[src/rtl/entrada_clave_pkg.sv]
// Shared ASCII codes and keypad-qualifier state encoding for the keypad scanner,
// PIN entry and UI blocks.
package entrada_clave_pkg;

    localparam logic [7:0] ASCII_CERO      = 8'h30;
    localparam logic [7:0] ASCII_NUEVE     = 8'h39;
    localparam logic [7:0] ASCII_ASTERISCO = 8'h2A;
    localparam logic [7:0] ASCII_NUMERAL   = 8'h23;
    localparam logic [7:0] ASCII_ERROR     = 8'h58;

    typedef enum logic [0:0] {
        ESPERA     = 1'b0,
        PRESIONADA = 1'b1
    } estado_calif_t;

    function automatic logic es_digito(input logic [7:0] c);
        return (c >= ASCII_CERO) && (c <= ASCII_NUEVE);
    endfunction

endpackage

[src/rtl/entrada_clave_calificador.sv]
// Keypress qualifier: turns the scanner's repeating/gapping key-present flag into
// one accepted event per physical press, with a release timeout.
module calificador_tecla
    import entrada_clave_pkg::*;
#(
    parameter int CICLOS_LIBERACION = 50000
) (
    input  logic       clk,
    input  logic       rst,
    input  logic       key_detected_i,
    input  logic [7:0] digito_i,
    output logic       tecla_valida_o,
    output logic [7:0] tecla_o
);

    localparam int CW = $clog2(CICLOS_LIBERACION + 1);
    localparam logic [CW-1:0] LIM_LIBERACION = CW'(CICLOS_LIBERACION - 1);

    estado_calif_t   estado_q, estado_d;
    logic [CW-1:0]   cnt_q, cnt_d;
    logic [7:0]      tecla_q, tecla_d;
    logic            valida_q, valida_d;

    always_ff @(posedge clk or posedge rst) begin
        if (rst) begin
            estado_q <= ESPERA;
            cnt_q    <= '0;
            tecla_q  <= '0;
            valida_q <= 1'b0;
        end else begin
            estado_q <= estado_d;
            cnt_q    <= cnt_d;
            tecla_q  <= tecla_d;
            valida_q <= valida_d;
        end
    end

    always_comb begin
        estado_d = estado_q;
        cnt_d    = cnt_q;
        tecla_d  = tecla_q;
        valida_d = 1'b0;
        case (estado_q)
            ESPERA: begin
                // The scanner's error code never starts a press.
                if (key_detected_i && (digito_i != ASCII_ERROR)) begin
                    estado_d = PRESIONADA;
                    tecla_d  = digito_i;
                    valida_d = 1'b1;
                    cnt_d    = '0;
                end
            end
            PRESIONADA: begin
                if (key_detected_i) begin
                    cnt_d = '0;
                end else if (cnt_q == LIM_LIBERACION) begin
                    estado_d = ESPERA;
                    cnt_d    = '0;
                end else begin
                    cnt_d = cnt_q + 1'b1;
                end
            end
            default: estado_d = ESPERA;
        endcase
    end

    assign tecla_valida_o = valida_q;
    assign tecla_o        = tecla_q;

endmodule

[src/rtl/entrada_clave.sv]
// PIN entry: digit buffer, clear/submit handling, compare and failure lockout.
// Build option ENTRADA_CLAVE_ECO_EN masks the displayed digits with '*'.
module entrada_clave
    import entrada_clave_pkg::*;
#(
    parameter int          CICLOS_LIBERACION = 50000,
    parameter int          LONG_CLAVE        = 4,
    parameter logic [63:0] CLAVE             = 64'h31323334,
    parameter int          MAX_FALLOS        = 3,
    parameter int          CICLOS_BLOQUEO    = 500000000
) (
    input  logic                             clk,
    input  logic                             rst,
    input  logic                             key_detected,
    input  logic [7:0]                       digito,
    output logic                             tecla_valida,
    output logic [7:0]                       tecla,
    output logic [8*LONG_CLAVE-1:0]          digitos,
    output logic [$clog2(LONG_CLAVE+1)-1:0]  num_digitos,
    output logic                             clave_ok,
    output logic                             clave_error,
    output logic                             bloqueado
);

    localparam int BW = 8 * LONG_CLAVE;
    localparam int NW = $clog2(LONG_CLAVE + 1);
    localparam int FW = $clog2(MAX_FALLOS + 1);
    localparam int TW = $clog2(CICLOS_BLOQUEO + 1);
    localparam logic [NW-1:0] LONG_N      = NW'(LONG_CLAVE);
    localparam logic [FW-1:0] MAX_N       = FW'(MAX_FALLOS);
    localparam logic [FW-1:0] MAX_M1      = FW'(MAX_FALLOS - 1);
    localparam logic [TW-1:0] BLOQUEO_M1  = TW'(CICLOS_BLOQUEO - 1);
    localparam logic [BW-1:0] CLAVE_REF   = CLAVE[BW-1:0];

    logic          valida_w;
    logic [7:0]    tecla_w;

    logic [BW-1:0] buf_q, buf_d;
    logic [NW-1:0] num_q, num_d;
    logic [FW-1:0] fallos_q, fallos_d;
    logic [TW-1:0] timer_q, timer_d;
    logic          bloq_q, bloq_d;
    logic          ok_q, ok_d;
    logic          err_q, err_d;

    calificador_tecla #(
        .CICLOS_LIBERACION(CICLOS_LIBERACION)
    ) u_calificador (
        .clk            (clk),
        .rst            (rst),
        .key_detected_i (key_detected),
        .digito_i       (digito),
        .tecla_valida_o (valida_w),
        .tecla_o        (tecla_w)
    );

    always_ff @(posedge clk or posedge rst) begin
        if (rst) begin
            buf_q    <= '0;
            num_q    <= '0;
            fallos_q <= '0;
            timer_q  <= '0;
            bloq_q   <= 1'b0;
            ok_q     <= 1'b0;
            err_q    <= 1'b0;
        end else begin
            buf_q    <= buf_d;
            num_q    <= num_d;
            fallos_q <= fallos_d;
            timer_q  <= timer_d;
            bloq_q   <= bloq_d;
            ok_q     <= ok_d;
            err_q    <= err_d;
        end
    end

    always_comb begin
        buf_d    = buf_q;
        num_d    = num_q;
        fallos_d = fallos_q;
        timer_d  = timer_q;
        bloq_d   = bloq_q;
        ok_d     = 1'b0;
        err_d    = 1'b0;
        if (bloq_q) begin
            // Keys are swallowed until the lockout timer expires.
            if (timer_q == '0) begin
                bloq_d   = 1'b0;
                fallos_d = '0;
            end else begin
                timer_d = timer_q - 1'b1;
            end
        end else if (valida_w) begin
            if (es_digito(tecla_w)) begin
                if (num_q < LONG_N) begin
                    // First digit lands in the MSB byte; later digits fill downward.
                    for (int i = 0; i < LONG_CLAVE; i++) begin
                        if (num_q == NW'(i)) begin
                            buf_d[8*(LONG_CLAVE-1-i) +: 8] = tecla_w;
                        end
                    end
                    num_d = num_q + 1'b1;
                end
            end else if (tecla_w == ASCII_ASTERISCO) begin
                buf_d = '0;
                num_d = '0;
            end else if (tecla_w == ASCII_NUMERAL) begin
                if ((num_q == LONG_N) && (buf_q == CLAVE_REF)) begin
                    ok_d     = 1'b1;
                    fallos_d = '0;
                end else begin
                    err_d = 1'b1;
                    if (fallos_q >= MAX_M1) begin
                        fallos_d = MAX_N;
                        bloq_d   = 1'b1;
                        timer_d  = BLOQUEO_M1;
                    end else begin
                        fallos_d = fallos_q + 1'b1;
                    end
                end
                buf_d = '0;
                num_d = '0;
            end
        end
    end

`ifdef ENTRADA_CLAVE_ECO_EN
    always_comb begin
        digitos = '0;
        for (int i = 0; i < LONG_CLAVE; i++) begin
            if (buf_q[8*i +: 8] != 8'h00) begin
                digitos[8*i +: 8] = ASCII_ASTERISCO;
            end
        end
    end
`else
    assign digitos = buf_q;
`endif

    assign tecla_valida = valida_w;
    assign tecla        = tecla_w;
    assign num_digitos  = num_q;
    assign clave_ok     = ok_q;
    assign clave_error  = err_q;
    assign bloqueado    = bloq_q;

endmodule

[config.mk]
export PLATFORM = asap7
export DESIGN_NAME = entrada_clave
export DESIGN_NICKNAME = d
export VERILOG_FILES = /design/src/rtl/entrada_clave_pkg.sv /design/src/rtl/entrada_clave_calificador.sv /design/src/rtl/entrada_clave.sv
export SDC_FILE = /design/constraint.sdc
export NUM_CORES = 1
export LEC_CHECK = 0
export BUFFER_PORTS_ARGS = -buffer_cell BUFx2_ASAP7_75t_R
export CAP_MARGIN = 40
export CELL_PAD_IN_SITES_DETAIL_PLACEMENT = 1
export CELL_PAD_IN_SITES_GLOBAL_PLACEMENT = 1
export CORE_MARGIN = 3
export CORE_UTILIZATION = 30
export CORNER = BC
export DETAILED_ROUTE_END_ITERATION = 12
export GPL_TIMING_DRIVEN = 0
export MAX_ROUTING_LAYER = M5
export PLACE_DENSITY_LB_ADDON = 0.1
export SLEW_MARGIN = 40
export SYNTH_ARGS = -nofsm -noshare
export SYNTH_HDL_FRONTEND = slang
export SYNTH_SLANG_ARGS = --single-unit
[constraint.sdc]
# times in ps, capacitances in fF
create_clock -name clk -period 219 [get_ports clk]
set_clock_uncertainty 15 [all_clocks]
set_input_delay 43.8 -clock clk [delete_from_list [all_inputs] [get_ports clk]]
set_output_delay 43.8 -clock clk [all_outputs]
set_load 2 [all_outputs]
### Yosys cells after proc, flatten, opt, wreduce, memory -nomap -nowiden

Cells that the tools add are included.

* bits in registers: 95
* logic and storage cells: 118

* reductions and logical operators: 17
* multiplexer cells: 57
* eq/ne operators: 20
* order comparisons: 4
* bitwise operators: 2
* add/sub/neg operators: 4

Operators by type and width (count)
* $mux W29: 8
* $mux W32: 4
* $mux W16: 3
* $eq A32 B30 Y1 const B: 1
* $mux W8: 4
* $pmux W16 S2: 1
* $logic_not A29 Y1: 1
* $sub A29 B1 Y29 const B: 1
* $reduce_and A5 Y1: 5
* $mux W1: 24
* $add A16 B1 Y16 const B: 1
* $eq A16 B16 Y1 const B: 1
* $eq A8 B6 Y1 const B: 2
* $mux W2: 8
* $ne A2 B1 Y1 const B: 7
* $mux W3: 4
* $ge A8 B6 Y1 const B: 1
* $le A8 B6 Y1 const B: 1
* $ne A2 B2 Y1 const B: 4
* $ne A8 B7 Y1 const B: 1
* $reduce_and A7 Y1: 1
* $eq A3 B2 Y1 const B: 2
* $reduce_bool A2 Y1: 3
* $reduce_and A4 Y1: 1
* other kinds (12): 15

### Depth between registers and ports, before layout

* depth after elaboration: 8
* depth in mapped cells: 8
* mapped depth without buffers: 7

### By module

From an unflattened synthesis, not the netlist that was laid out.

* cells, all modules: 501
* area, all modules: 71.617 um^2

Modules (own cells, without submodules)
* entrada_clave: sequential area each 21.608 um^2, cells an instance 366, times used 1, area each 51.686 um^2
* calificador_tecla: sequential area each 9.856 um^2, cells an instance 135, times used 1, area each 19.931 um^2

### Worst setup path before layout

No wires, ideal clock.

* kind: register -> register
* from: register timer_q[2]
* to: register timer_q[19]
* data required time: 198.1 ps
* slack: -18.7 ps
* data arrival time: 216.7 ps
* period minus slack after synthesis: 237.7 ps
* buffers on the path: 0
* stages on the path, launching flop included: 8
* cell sequence: DFFASRHQNx1 > AND5x2 > AND4x1 > AND4x2 > NOR2x2 > NOR2x2 > INVx5 > OA211x2

* longest elaborated chain between the ends: 3
* elaborated cells between the ends (all ways): 6

RTL lines
* from (decl): RTL line entrada_clave.sv:41 `logic [TW-1:0] timer_q, timer_d;`
* from (signal assigned): RTL line entrada_clave.sv:70 `timer_q <= timer_d;`
* $sub A29 B1 Y29 or $logic_not A29 Y1 (tied branches): RTL line entrada_clave.sv:91, entrada_clave.sv:87
* $mux W29 or $ne A2 B2 Y1 (tied branches)
* $mux W29 or $reduce_and A7 Y1 (tied branches)

Several ways; a longest one is shown, not always the timed one. The select of a mux whose other input is x is not followed.
A chain may end at the register's enable or synchronous reset.

### Worst setup path in the final report

* from: register timer_q[4]
* to: register timer_q[18]

The elaborated chain is that of the path after synthesis.

==> impl_metrics.tcl <==
set metrics [dict create \
    leakagePower_nw 52.0 \
    vias 5140 \
    clock_sinks 83 \
    setup_viol 64 \
    min_path_type "in2reg" \
    start_util_pct 30.9 \
    crit_path_start_kind "flip-flop" \
    fin_ws_ps -20.6 \
    fin_cells 804 \
    nNetsFinal 702 \
    grt_overflow 0 \
    power_frac_seq_pct 39.4 \
    core_um2 218 \
    cp.required_ps 239 \
    clock_latency_ps 49 \
    clock-root-buffer "BUFx4" \
    ant_nets 0 \
    routed_wl_um 1730 \
    gp_congestion 0.562 \
    vias_per_cell 6.39 \
    area_delta_synth_final_pct 32.1 \
    fill_cells 1356 \
    fin_crit_sh_pct 109 \
    worst_hold_slack_ps 6.95 \
    place_area_um2 78.7 \
    dieWidth_um 21.0 \
    grt_max_degree 38 \
    crit_start "timer_q[4]$_DFFE_PP0P_" \
    yosysUniqueCellTypes 39 \
    fin_tns_setup_ps -660 \
    io_pins 58 \
    place_ws_ps -44.1 \
    drc 0 \
    violations "setup timing" \
    slew-limit-headroom_pct 83.2 \
    first_global_vias 4751 \
    hold_viol 0 \
    end_kind "flip-flop" \
    rsz0062_at_grt "yes" \
    status "complete, but fails checks" \
    crit_fanout 8 \
    worstHoldStart "digito[6]" \
    avgSynthCellArea_um2 0.145 \
    ys_warn_count 1 \
    internal_power_uw 585 \
    htree_levels 3 \
    grt_pass1_wl_um 2610 \
    p_sw_share_pct 33.7 \
    numCtsBuffers 9 \
    power_density_nw_per_um2 9920 \
    io_buffer_count 49 \
    n_antenna_cell 0 \
    dpl.hpwl_um 1250 \
    dieArea_um2 440 \
    cap_viol_max_count 0 \
    grtUsageTotal_pct 6.08 \
    clock_path_buffers 2 \
    drive_above_1_share_pct 38.8 \
    fin_crit_ps 240 \
    crit_arrival_ps 260 \
    peakVddDrop_mv 4.06 \
    cts_tree "done" \
    r2r_start "timer_q[4]$_DFFE_PP0P_" \
    design_area_um2 89.0 \
    comb_power_share_pct 18.3 \
    pwr-share-clk_pct 42.3 \
    fin_util_pct 40.8 \
    tightestPinTransition_ps 53.6 \
    power_uw 883 \
    clk_pin_slew_ps 19 \
    ys_seq_area_share_pct 46.7 \
    drv_slew 0 \
    wl_per_cell_um 2.15 \
    dr.pass1.iters 4 \
    syn_area_um2 67.4 \
    ys_ff_latch 83 \
    fmax_mhz 4170 \
    num_rows 54 \
    drtIter0Drc 168 \
    dp.cells 711 \
    die_y_um 21.0 \
    synthCells 463 \
    switchingPower_uw 298 \
    worstSetupPathType "reg2reg" \
]
==> cells in the mapped netlist <==
| cell type | count | area share, % |
|---|---|---|
| OAI22x1 | 15 | 3.2 |
| NOR2x2 | 2 | 0.43 |
| AND4x2 | 1 | 0.17 |
| INVx5 | 1 | 0.15 |
| BUFx3 | 2 | 0.26 |
| OR2x2 | 11 | 1.4 |
| DFFASRHQNx1 | 83 | 47 |
| INVx1 | 64 | 4.2 |
| AND2x2 | 11 | 1.4 |
| OR5x1 | 5 | 0.87 |
| INVx2 | 1 | 0.087 |
| NOR2x1 | 5 | 0.65 |
| OA22x2 | 1 | 0.22 |
| OR4x1 | 11 | 1.7 |
| NAND3x1 | 3 | 0.71 |
| TIELOx1 | 1 | 0.065 |
| BUFx2 | 33 | 3.6 |
| XNOR2x2 | 6 | 1.4 |
| OA33x2 | 1 | 0.22 |
| NAND2x1 | 21 | 2.7 |
| OAI21x1 | 24 | 4.2 |
| AO221x1 | 3 | 0.65 |
| XOR2x2 | 7 | 1.7 |
| AO22x1 | 2 | 0.39 |
| AOI211x1 | 2 | 0.52 |
| INVx3 | 1 | 0.11 |
| AO21x1 | 11 | 1.4 |
| OA21x2 | 21 | 3.2 |
| AND5x2 | 1 | 0.43 |
| AND4x1 | 12 | 1.8 |
| AOI21x1 | 11 | 1.9 |
| TIEHIx1 | 1 | 0.065 |
| AND5x1 | 5 | 0.87 |
| OR3x1 | 35 | 4.5 |
| BUFx6f | 1 | 0.22 |
| NOR3x1 | 1 | 0.24 |
| OA211x2 | 13 | 2.3 |
| AND3x1 | 23 | 3.0 |
| AOI22x1 | 11 | 2.4 |
==> state kept, by name, summed over array words and instances (netlist names) <==
name and flops:
timer_q 29, u_calificador.tecla_valida_o 1, bloqueado 1, clave_ok 1, digitos 20, fallos_q 2, u_calificador.estado_q 1, u_calificador.cnt_q 16
clave_error 1, num_digitos 3, u_calificador.tecla_o 8
==> cell families (layout without fill, tap and decap cells) <==
kind of cell	after synthesis	count (layout)	share of synthesized area, %
AO/OA/AOI/OAI	115	115	20.5
other	2	91	0.130
XOR/XNOR	13	13	3.10
buffers and inverters	103	246	8.55
AND/OR/NAND/NOR	147	148	21.0
flip-flops	83	83	46.7
==> final cells by class <==
| type | instances | area, um^2 | area share [%] |
|---|---|---|---|
| sequential | 83 | 31.5 | 35.4 |
| tap | 108 | 3.15 | 3.54 |
| buffer | 33 | 3.30 | 3.70 |
| tie | 91 | 3.98 | 4.47 |
| timing repair inverter | 1 | 0.0729 | 0.0819 |
| clock buffer | 13 | 1.47 | 1.66 |
| timing repair buffer | 129 | 11.6 | 13.0 |
| inverter | 67 | 3.11 | 3.49 |
| multi-input combinational | 276 | 30.6 | 34.4 |
| clock inverter | 3 | 0.248 | 0.279 |
==> metal layers <==
metal,up-vias,global-route usage (%),routed length [um]
M7,-,-,0
M6,0,-,0
M5,0,1.21,33
M4,48,1.75,124
M3,173,9.27,861
M2,2955,10.5,711
M1,1964,-,-
==> worst max-delay path, cell delays in order (launching register included) <==
cell,delay (ps)
DFFASRHQNx1,47
AND5x2,34
BUFx3,15
AND2x2,23
AND5x1,39
AND2x2,21
AND3x1,18
OR3x1,12
==> power by group through the flow <==
| stage | combinational, mW | sequential [mW] | clock, mW |
|---|---|---|---|
| after detailed placement | 0.121 | 0.359 | 0 |
| final | 0.162 | 0.348 | 0.373 |
| after floorplan | 0.0882 | 0.358 | 0 |
| after CTS | 0.138 | 0.348 | 0.381 |
| after global placement | 0.115 | 0.359 | 0 |
| after global routing | 0.171 | 0.348 | 0.399 |
==> placed cells by master, fill, tap and decap left out, types with 6 or more instances in the layout <==
master	n
OA211x2	13
AND2x2	9
AOI22x1	11
OR4x1	8
BUFx2	72
INVx1	61
OAI21x1	24
TIEHIx1	83
OA21x2	21
BUFx6f	18
OR2x2	11
XOR2x2	7
AND4x1	11
DFFASRHQNx1	83
BUFx4	9
AOI21x1	11
XNOR2x2	6
OR3x1	34
TIELOx1	8
NAND2x1	21
BUFx3	70
OAI22x1	15
AND3x1	21
AO21x1	10
==> path summary, 6_finish.rpt <==
path	to	cells past startpoint	slack [ps]
max in group asynchronous	digitos[11]$_DFFE_PP0P_	5	122
worst max register to register	timer_q[18]$_DFFE_PP0P_	7	-21
worst max-delay path	timer_q[18]$_DFFE_PP0P_	7	-21
min in group asynchronous	u_calificador.cnt_q[10]$_DFFE_PP0P_	4	14
worst min-delay path	u_calificador.tecla_o[6]$_DFFE_PP0P_	3	7
worst min register to register	digitos[24]$_DFFE_PP0P_	1	23
==> what timing repair did <==
item / CTS / global route
resized for setup: 38 / 16
pin swaps: 27 / 22
setup buffers: 37 / 40
setup endpoints to repair: 66 / 69
hold buffers: 2 / 0
cloned: 2 / 1
hold endpoints to repair: 17 / 0
Note: power is estimated with default switching activity, not from simulation.
